**src/rtl/alu_muldiv_seq.sv**
```systemverilog
// Sequential 8-bit multiply / unsigned divide engine that borrows an external
// shared ALU. Multiply is shift-and-add (low byte kept), divide is restoring
// division, both taking exactly 8 RUN iterations. A divide by zero bypasses
// RUN and reports err with result = 8'hFF and remainder = dividend.
module alu_muldiv_seq (
  input  logic       clk,
  input  logic       rst_n,
  input  logic       start,
  input  logic       op_div,
  input  logic [7:0] a,
  input  logic [7:0] b,
  input  logic [7:0] alu_out,
  input  logic       alu_less,
  output logic [7:0] alu_in1,
  output logic [7:0] alu_in2,
  output logic [4:0] alu_op,
  output logic       busy,
  output logic       done,
  output logic [7:0] result,
  output logic [7:0] remainder,
  output logic       err
);

  localparam logic [1:0] S_IDLE = 2'd0;
  localparam logic [1:0] S_RUN  = 2'd1;
  localparam logic [1:0] S_DONE = 2'd2;

  localparam logic [4:0] OP_AND = 5'b00000;
  localparam logic [4:0] OP_ADD = 5'b00100;
  localparam logic [4:0] OP_SUB = 5'b00101;

  logic [1:0] state;
  logic [2:0] cnt;
  logic       op_reg;
  logic [7:0] acc;
  logic [7:0] mcand;
  logic [7:0] mplier;
  logic [7:0] rem;
  logic [7:0] q;
  logic [7:0] dvsr;

  logic [8:0] s;
  logic [7:0] acc_nxt;
  logic       div_take;
  logic [7:0] rem_nxt;
  logic [7:0] q_nxt;
  logic       accept;

  assign busy   = (state == S_RUN);
  assign done   = (state == S_DONE);
  // A new request is only taken when no iteration is in flight.
  assign accept = start && (state != S_RUN);

  // Drive the shared ALU and form the next-iteration values from its answer.
  always_comb begin
    s       = {rem, q[7]};
    alu_in1 = 8'd0;
    alu_in2 = 8'd0;
    alu_op  = OP_AND;
    if (state == S_RUN) begin
      if (op_reg) begin
        alu_in1 = s[7:0];
        alu_in2 = dvsr;
        alu_op  = OP_SUB;
      end else begin
        alu_in1 = acc;
        alu_in2 = mcand;
        alu_op  = OP_ADD;
      end
    end
    acc_nxt  = mplier[0] ? alu_out : acc;
    // s[8] set means the shifted remainder already exceeds any 8-bit divisor;
    // the 8-bit difference is still exact because s - divisor < 256.
    div_take = s[8] | ~alu_less;
    rem_nxt  = div_take ? alu_out : s[7:0];
    q_nxt    = {q[6:0], div_take};
  end

  // Control FSM, iteration registers and result registers.
  always_ff @(posedge clk or negedge rst_n) begin
    if (!rst_n) begin
      state     <= S_IDLE;
      cnt       <= 3'd0;
      op_reg    <= 1'b0;
      acc       <= 8'd0;
      mcand     <= 8'd0;
      mplier    <= 8'd0;
      rem       <= 8'd0;
      q         <= 8'd0;
      dvsr      <= 8'd0;
      result    <= 8'd0;
      remainder <= 8'd0;
      err       <= 1'b0;
    end else begin
      case (state)
        S_RUN: begin
          if (op_reg) begin
            rem <= rem_nxt;
            q   <= q_nxt;
          end else begin
            acc    <= acc_nxt;
            mcand  <= mcand << 1;
            mplier <= mplier >> 1;
          end
          if (cnt == 3'd7) begin
            // Last iteration: publish the value being written this cycle.
            state     <= S_DONE;
            result    <= op_reg ? q_nxt : acc_nxt;
            remainder <= op_reg ? rem_nxt : 8'd0;
          end else begin
            cnt <= cnt + 3'd1;
          end
        end
        S_IDLE, S_DONE: begin
          state <= S_IDLE;
          if (accept) begin
            op_reg <= op_div;
            acc    <= 8'd0;
            mcand  <= a;
            mplier <= b;
            rem    <= 8'd0;
            q      <= a;
            dvsr   <= b;
            cnt    <= 3'd0;
            err    <= 1'b0;
            if (op_div && (b == 8'd0)) begin
              state     <= S_DONE;
              err       <= 1'b1;
              result    <= 8'hFF;
              remainder <= a;
            end else begin
              state <= S_RUN;
            end
          end
        end
        default: state <= S_IDLE;
      endcase
    end
  end

endmodule

```
**config.mk**
```make
export PLATFORM = asap7
export DESIGN_NAME = alu_muldiv_seq
export DESIGN_NICKNAME = d
export VERILOG_FILES = /design/src/rtl/alu_muldiv_seq.sv
export SDC_FILE = /design/constraint.sdc
export NUM_CORES = 1
export LEC_CHECK = 0
export BUFFER_PORTS_ARGS = -buffer_cell BUFx3_ASAP7_75t_R
export CORE_ASPECT_RATIO = 1.5
export CORE_UTILIZATION = 54
export CORNER = WC
export DETAILED_ROUTE_END_ITERATION = 10
export PLACE_DENSITY = 0.76
export SLEW_MARGIN = 20
export SYNTH_ARGS = -nofsm -noshare
export SYNTH_HDL_FRONTEND = slang
export SYNTH_SLANG_ARGS = --single-unit
```
**constraint.sdc**
```tcl
# times in ps, capacitances in fF
create_clock -name clk -period 1220 [get_ports clk]
set_input_delay 183 -clock clk [delete_from_list [all_inputs] [get_ports clk]]
set_output_delay 183 -clock clk [all_outputs]
set_load 3 [all_outputs]
```
# Word level (Yosys, flattened, before mapping)
# Cells that the tools add are included.
dict set report totals {
  input_bits 29
  ff_bits 71
  out_inout_bits 40
  elab_cells 75
}
dict set report op_classes {
  bitwise 2
  reduce_logical 11
  eq_ne 10
  mux 39
  add_sub_neg 1
}
# operator n
set ops {}
lappend ops {{2-to-1 mux 8 bit} 22}
lappend ops {{case mux 8 bit (2 select lines)} 7}
lappend ops {{AND reduction 3 bit} 3}
lappend ops {{zero test 8 bit} 1}
lappend ops {{inequality test 2 bit, second input constant} 4}
lappend ops {{2-to-1 mux 2 bit} 3}
lappend ops {{2-to-1 mux 3 bit} 2}
lappend ops {{inequality test 2 x 1 -> 1 bit, second input constant} 3}
lappend ops {{case mux 3 bit (2 select lines)} 1}
lappend ops {{2-to-1 mux 5 bit} 1}
lappend ops {{case mux 2 bit (2 select lines)} 1}
lappend ops {{AND reduction 4 bit} 1}
lappend ops {{adder 3 x 1 -> 3 bit, second input constant} 1}
lappend ops {{== test 3 bit, second input constant} 1}
lappend ops {{== test 2 x 1 -> 1 bit, second input constant} 1}
lappend ops {{== test 2 bit, second input constant} 1}
lappend ops {{logical AND 1 bit} 2}
lappend ops {{zero test 2 bit} 1}
lappend ops {{2-to-1 mux 1 bit} 2}
lappend ops {{AND reduction 2 bit} 1}
lappend ops {{nonzero test 2 bit} 1}
lappend ops {{OR reduction 2 bit} 1}
lappend ops {{NOT 1 bit} 1}
lappend ops {{bitwise OR 1 bit} 1}

# Longest topological paths before layout
# Gate-level depths: netlist of run 1.
dict set report logic_depth {
  ltp_word 6
  ltp_mapped 6
}

# Worst setup path after synthesis of run 1
# Ideal clock, no wire load.
dict set report synth_timing {
  path_kind {flip-flop to output port}
  startpoint {register state[0]}
  endpoint {output port alu_in2[2]}
  path_slack_ps 670.6
  required_time_ps 1037.0
  arrival_ps 366.4
  path_stages_with_launch 7
  cell_sequence {DFFASRHQNx1 INVx2 NAND2x1 INVx1 BUFx2 OA211x2 BUFx2}
}
dict set report synth_between {
  elab_chain_cells 2
}
# element line
set synth_lines {}
lappend synth_lines {{start: declaration} 32} ;# logic [1:0] state;
lappend synth_lines {{start signal: assignment} 82} ;# state <= S_IDLE;
lappend synth_lines {{start signal: assignment} 107} ;# state <= S_DONE;
lappend synth_lines {{start signal: assignment} 115} ;# state <= S_IDLE;
lappend synth_lines {{== test 2 x 1 -> 1 bit} -}
lappend synth_lines {{via busy} 17} ;# output logic busy,
lappend synth_lines {{2-to-1 mux 8 bit} 60} ;# if (state == S_RUN) begin
lappend synth_lines {{end: declaration} 15} ;# output logic [7:0] alu_in2,
# The timed path passes the listed nets, and every way through them passes these cells.

# Worst setup path after layout of run 1
dict set report layout_timing {
  startpoint {register state[1]}
  endpoint {output port alu_in2[6]}
}
dict set report layout_between {
  elab_chain_cells 2
}
# element line
set layout_lines {}
lappend layout_lines {{== test 2 x 1 -> 1 bit} 60}
lappend layout_lines {{2-to-1 mux 8 bit} 60}
# No other way between the ends.

==> results.json, run 1 <==
{
  "status": "completed",
  "crit_path_max_fanout": 10,
  "ir_drop_mv": 1.53,
  "finalWirelength_mm": 1.47,
  "combPwrFrac": 0.613,
  "hold_ws_ps": 95.4,
  "grt-ovfl-total": 0,
  "syn_area_per_cell_um2": 0.143,
  "grt_max_degree": 76,
  "diodes": 0,
  "clock_latency_ps": 92,
  "fill_cells": 657,
  "viasPerCell": 6.94,
  "finClkSkew_ps": 5.91,
  "cts-root-buf": "BUFx4",
  "synthCells": 477,
  "cts_sinks": 71,
  "cts-hold-fix-buffers": 0,
  "ant_nets": 0,
  "track_usage": 0.105,
  "port_buffers": 65,
  "clkPwrFrac": 0.092,
  "grt_first_pass_wirelength_mm": 2.30,
  "slew_headroom": 0.267,
  "fp.dieW_um": 11.2,
  "tightest_slew_ps": 235,
  "coreArea_um2": 123,
  "dieHeight_um": 15.8,
  "maxCapViolCount": 0,
  "htree_levels": 3,
  "first_global_vias": 4433,
  "maxSlewViolCount": 0,
  "crit_path_start_kind": "flip-flop",
  "layout-drive-gt1-share": 0.383,
  "hpwl_mm": 1.07,
  "drc": 0,
  "io_pins": 69,
  "synth_seq_area_share": 0.395,
  "multi_input_area_um2": 34.7,
  "end_kind": "output port",
  "arrival_ps": 566,
  "dr.pass1.iters": 4,
  "power_density_mw_per_mm2": 5040,
  "internal-power_uw": 237,
  "netlist_area_um2": 68.1,
  "cts_tree": "done",
  "num_rows": 50,
  "fmax_mhz": 1340,
  "total_power_uw": 399,
  "finalWorstSetupSlack_ps": 471,
  "clockBufferDepth": 2,
  "seq_area_um2": 26.9,
  "critPathKind": "flip-flop to output port",
  "dr_total_vias": 4790,
  "setup_tns_ps": 0,
  "cts_resized": 0,
  "seqPwrFrac": 0.296,
  "setup_violations": 0,
  "yosys_warnings": 1,
  "postCtsSetupBuffers": 0,
  "final_cell_mix": "NAND2x1, DFFASRHQNx1, TIEHIx1",
  "switching_share": 0.403,
  "drtIter0Drc": 73,
  "rsz0062_at_grt": "false",
  "initial_core_util": 0.553,
  "final_core_util": 0.642,
  "final_common_cell": "NAND2x1",
  "area_growth_syn_to_layout_pct": 16.1,
  "nets": 615,
  "ys_ff_latch": 71,
  "gp_congestion": 0.565,
  "cts.clk_slew.worst_paths_ps": 32,
  "wl_per_cell_um": 2.14,
  "finalCriticalPeriod_ps": 749,
  "hold_viol_final": 0,
  "post-place-ws_ps": 544,
  "numCtsBuffers": 9,
  "synth_cell_types": 29,
  "power.switching_uw": 161,
  "leakagePower_uw": 0.692,
  "required_ps": 1037,
  "die_area_um2": 176,
  "holdCritPathClass": "flip-flop to flip-flop",
  "fin_crit_sh": 0.614
}
final cells by class:
type / instances / area share
multi-input cells: 298 / 0.439
flip-flops and latches: 71 / 0.340
repair buffers: 81 / 0.0938
tie cells: 74 / 0.0409
well taps: 100 / 0.0369
inverters: 51 / 0.0286
clock buffers: 15 / 0.0210
routing by layer:
layer / global-route usage / vias to the layer above / routed length, µm
M4: 0.0242 / 56 / 139
M6: 0 / 0 / 0
M5: 0.0437 / 0 / 70
M1: - / 1729 / -
M2: 0.212 / 2685 / 460
M7: 0 / - / 0
M3: 0.231 / 320 / 803
path summary, 6_finish.rpt:
path | to | start | slack (ps) | cells after the start
min in group asynchronous | acc[4] | rst_n | 121 | 1
setup reg to reg | result[4] | state[0] | 627 | 7
hold reg to reg | cnt[2] | cnt[2] | 95 | 1
max in group asynchronous | mcand[5] | rst_n | 894 | 2
hold / removal | cnt[2] | cnt[2] | 95 | 1
setup / recovery | alu_in2[6] | state[1] | 471 | 6
Yosys cell counts:
master | n | share of area
NAND2x1 | 72 | 0.092
AND2x2 | 28 | 0.036
BUFx4f | 1 | 0.0017
NOR3x2 | 1 | 0.0043
AO22x1 | 1 | 0.0019
INVx1 | 50 | 0.032
AO21x1 | 28 | 0.036
TIELOx1 | 1 | 0.00064
NOR2x1 | 9 | 0.012
OA211x2 | 16 | 0.027
INVx2 | 1 | 0.00086
OR3x1 | 2 | 0.0026
BUFx3 | 3 | 0.0039
BUFx2 | 50 | 0.053
NAND3x1 | 1 | 0.0024
AO32x1 | 2 | 0.0034
AND3x1 | 13 | 0.017
BUFx6f | 1 | 0.0021
OAI21x1 | 13 | 0.022
OR4x1 | 9 | 0.013
OR2x2 | 10 | 0.013
AND4x1 | 1 | 0.0015
TIEHIx1 | 1 | 0.00064
DFFASRHQNx1 | 71 | 0.40
OA21x2 | 31 | 0.046
AOI21x1 | 10 | 0.017
AOI211x1 | 9 | 0.023
AO211x2 | 16 | 0.055
OA31x2 | 26 | 0.083
power groups by stage:
stage	Clock (µW)	Sequential (µW)	Combinational, µW
3_3_place_gp	0	119	237
4_1_cts	36.6	118	241
5_1_grt	38.6	120	255
3_5_place_dp	0	120	240
6_report	36.6	118	245
2_1_floorplan	0	115	208
through the flow:
stage                     cells  area [µm²]
final                       690        79.1
after global routing        690        79.1
after CTS                   680        78.0
after detailed placement    665        76.3
after global placement      663        76.1
after floorplan             549        71.3
worst max-delay path, stage by stage, from the launching register on:
cell         delay [ps]
DFFASRHQNx1         132
NAND2x1              88
INVx1                70
BUFx6f               49
BUFx4f               37
OA211x2              59
BUFx3                35
kinds of logic (layout without fill, tap and decap cells):
logic type | Yosys count | after routing | share of synthesized area
DFF | 71 | 71 | 0.395
and+or+nand+nor | 146 | 146 | 0.194
AOI/OAI and AO/OA | 152 | 152 | 0.316
buffers and inverters | 106 | 147 | 0.0942
other | 2 | 74 | 0.00128
Power figures use the tool's default switching activity.
==> run 2, diff against run 1 <==
Clock period 1220 ps to 754 ps, I/O delays scaled along.
==> results.json, run 2 (synthesized netlist as in run 1, its figures left out) <==
{
  "final_cell_mix": "NAND2x1, DFFASRHQNx1, TIEHIx1",
  "leakagePower_uw": 0.691,
  "dieHeight_um": 15.8,
  "cts-root-buf": "BUFx4",
  "cts-hold-fix-buffers": 0,
  "coreArea_um2": 123,
  "clock_latency_ps": 91,
  "postCtsSetupBuffers": 0,
  "wl_per_cell_um": 2.11,
  "numCtsBuffers": 9,
  "ir_drop_mv": 2.26,
  "dr_total_vias": 4666,
  "layout-drive-gt1-share": 0.379,
  "drtIter0Drc": 101,
  "num_rows": 50,
  "final_core_util": 0.642,
  "grt-ovfl-total": 0,
  "slew_headroom": 0.239,
  "hpwl_mm": 1.07,
  "setup_tns_ps": 0,
  "gp_congestion": 0.587,
  "io_pins": 69,
  "area_growth_syn_to_layout_pct": 16.1,
  "die_area_um2": 176,
  "power_density_mw_per_mm2": 8230,
  "fp.dieW_um": 11.2,
  "grt_max_degree": 76,
  "clockBufferDepth": 2,
  "end_kind": "output port",
  "htree_levels": 3,
  "ant_nets": 0,
  "cts.clk_slew.worst_paths_ps": 35,
  "fin_crit_sh": 0.902,
  "setup_violations": 0,
  "crit_path_start_kind": "flip-flop",
  "cts_tree": "done",
  "required_ps": 641,
  "maxSlewViolCount": 0,
  "finClkSkew_ps": 6.31,
  "cts_resized": 0,
  "diodes": 0,
  "nets": 610,
  "tightest_slew_ps": 244,
  "arrival_ps": 567,
  "finalWirelength_mm": 1.45,
  "finalCriticalPeriod_ps": 680,
  "cts_sinks": 71,
  "fmax_mhz": 1470,
  "port_buffers": 65,
  "hold_viol_final": 0,
  "viasPerCell": 6.80,
  "dr.pass1.iters": 3,
  "grt_first_pass_wirelength_mm": 2.25,
  "drc": 0,
  "maxCapViolCount": 0,
  "rsz0062_at_grt": "false",
  "critPathKind": "flip-flop to output port",
  "track_usage": 0.103,
  "crit_path_max_fanout": 22,
  "final_common_cell": "NAND2x1",
  "status": "completed",
  "first_global_vias": 4506,
  "holdCritPathClass": "input port to async pin",
  "initial_core_util": 0.553
}
==> run 2: changes by cell type in the layout (fill, tap and decap cells not counted), sizes merged <==
cell / previous run / this run
BUF: 96 / 91
INV: 51 / 52
==> run 2: worst max-delay path, stage by stage (launching register included) <==
cell         delay [ps]
DFFASRHQNx1         125
NAND2x1              84
INVx1               122
OA211x2             108
BUFx3                37
==> run 2: area by class of cell <==
cell class                 instances  area [µm²]
multi-input combinational        298        34.7
tap                              100        2.92
tie                               74        3.24
fill                             668        44.1
sequential                        71        26.9
timing repair buffer              76        7.12
inverter                          51        2.26
clock inverter                     1      0.0729
clock buffer                      15        1.85
==> run 2: through the flow <==
step	worst slack [ps]	area (µm²)	power [µW]	hold slack (ps)	cells
2_1_floorplan	274	71.3	522	84.9	549
3_3_place_gp	164	76.3	574	93.9	666
3_5_place_dp	162	76.5	581	96.2	668
4_1_cts	73.6	78.4	646	58.9	684
5_1_grt	55.3	79.1	674	55.2	686
6_report	73.8	79.1	650	55.6	686
==> run 2: where the power goes <==
part | leakage [µW] | switching, µW | internal, µW
Sequential | 0.178 | 34.5 | 156
Clock | 0.0338 | 30.0 | 35.7
Combinational | 0.479 | 195 | 199
Total | 0.691 | 259 | 391
==> run 2: per-layer routing <==
layer / routed length, µm / vias up / share of wire / GRT usage
M7: 0 / - / 0 / 0
M6: 0 / 0 / 0 / 0
M5: 65 / 0 / 0.045 / 0.0360
M4: 131 / 48 / 0.091 / 0.0282
M3: 793 / 280 / 0.55 / 0.232
M2: 455 / 2618 / 0.31 / 0.199
M1: - / 1720 / - / -
==> run 2: path summary, 6_finish.rpt <==
check	cells past startpoint	slack (ps)	startpoint	to
min in group clk	3	68	b[6]	dvsr[6]
hold reg to reg	1	97	cnt[2]	cnt[2]
max in group asynchronous	2	504	rst_n	q[7]
hold / removal	1	56	rst_n	acc[4]
setup / recovery	4	74	state[1]	alu_in1[0]
setup reg to reg	5	208	state[0]	q[4]
==> run 3, diff against run 2 <==
Settings changed: CELL_PAD_IN_SITES_DETAIL_PLACEMENT set to 1, CELL_PAD_IN_SITES_GLOBAL_PLACEMENT set to 1, CORE_UTILIZATION 54 to 47, CTS_CLUSTER_DIAMETER set to 20, PLACE_DENSITY 0.76 to 0.81.
==> results.json, run 3 (synthesized netlist as in run 1, its figures left out) <==
{
  "cts-hold-fix-buffers": 0,
  "hpwl_mm": 1.19,
  "cts.clk_slew.worst_paths_ps": 35,
  "die_area_um2": 198,
  "clockBufferDepth": 2,
  "final_common_cell": "NAND2x1",
  "track_usage": 0.101,
  "required_ps": 641,
  "fmax_mhz": 1510,
  "fin_crit_sh": 0.877,
  "diodes": 0,
  "num_rows": 54,
  "finalCriticalPeriod_ps": 661,
  "first_global_vias": 4620,
  "cts_tree": "done",
  "viasPerCell": 6.86,
  "grt_max_degree": 76,
  "clock_latency_ps": 92,
  "io_pins": 69,
  "rsz0062_at_grt": "false",
  "end_kind": "output port",
  "stdcell_area_um2": 80.0,
  "power_density_mw_per_mm2": 8230,
  "htree_levels": 3,
  "hold_viol_final": 0,
  "cts-root-buf": "BUFx4",
  "dp_cells": 676,
  "r2r-start": "state[0]",
  "finClkSkew_ps": 5.87,
  "dr.pass1.iters": 3,
  "gp_congestion": 0.566,
  "maxSlewViolCount": 0,
  "arrival_ps": 548,
  "dr_total_vias": 4788,
  "layoutNonFillerInstCount": 698,
  "leakagePower_uw": 0.705,
  "final_cell_mix": "NAND2x1, DFFASRHQNx1, TIEHIx1",
  "layout-drive-gt1-share": 0.383,
  "cts_resized": 0,
  "initial_core_util": 0.478,
  "maxCapViolCount": 0,
  "critPathKind": "flip-flop to output port",
  "nets": 614,
  "dieHeight_um": 16.7,
  "port_buffers": 65,
  "grt_first_pass_wirelength_mm": 2.49,
  "cts_sinks": 71,
  "area_growth_syn_to_layout_pct": 17.4,
  "wl_per_cell_um": 2.38,
  "setup_violations": 0,
  "tightest_slew_ps": 250,
  "slew_headroom": 0.218,
  "fp.dieW_um": 11.8,
  "ir_drop_mv": 3.35,
  "grt-ovfl-total": 0,
  "crit_path_max_fanout": 10,
  "drc": 0,
  "ant_nets": 0,
  "status": "completed",
  "setup_tns_ps": 0,
  "holdCritPathClass": "input port to async pin",
  "finalWirelength_mm": 1.66,
  "coreArea_um2": 143,
  "dpl_cell_area_um2": 76.8,
  "crit_path_start_kind": "flip-flop",
  "numCtsBuffers": 9,
  "drtIter0Drc": 85,
  "postCtsSetupBuffers": 0,
  "cp-startpoint": "state[1]"
}
-- run 3: report_power, final --
group / total [µW] / internal (µW) / switching (µW)
sequential: 192 / 156 / 35.6
combinational: 403 / 202 / 201
clock: 62.5 / 30.0 / 32.5
-- run 3: stage by stage --
step,utilization,total power [µW],setup slack [ps],hold slack [ps]
2_1_floorplan,-,522,274,84.9
3_3_place_gp,0.537,579,177,94.4
3_5_place_dp,0.539,588,171,99.0
4_1_cts,0.552,650,68.8,61.9
5_1_grt,0.561,680,78.3,16.1
6_report,0.561,658,92.6,19.7
-- run 3: critical path, cell delays in order, from the launching register on --
cell and delay (ps):
DFFASRHQNx1 128, NAND2x1 83, INVx1 61, BUFx6f 48, BUFx4f 38, OA211x2 58, BUFx3 35
-- run 3: area by class of cell --
class / count / area, µm²
Tie cell: 74 / 3.24
Tap cell: 108 / 3.15
Sequential cell: 71 / 26.9
Clock inverter: 4 / 0.321
Inverter: 51 / 2.26
Multi-Input combinational cell: 298 / 34.7
Clock buffer: 12 / 1.47
Timing Repair Buffer: 80 / 7.89
Fill cell: 992 / 62.5
-- run 3: worst paths after layout --
kind	endpoint	cells past startpoint	slack, ps
min reg2reg	cnt[2]	1	101
max	alu_in2[5]	6	93
min in group clk	dvsr[1]	3	66
max reg2reg	remainder[6]	8	161
min	acc[1]	1	20
max in group asynchronous	state[0]	3	539
-- run 3: per-layer routing --
metal  GRT usage  routed length (µm)
M6             0                   0
M2         0.209                 563
M7             0                   0
M3         0.231                 933
M4        0.0183                 112
M5        0.0305                  49
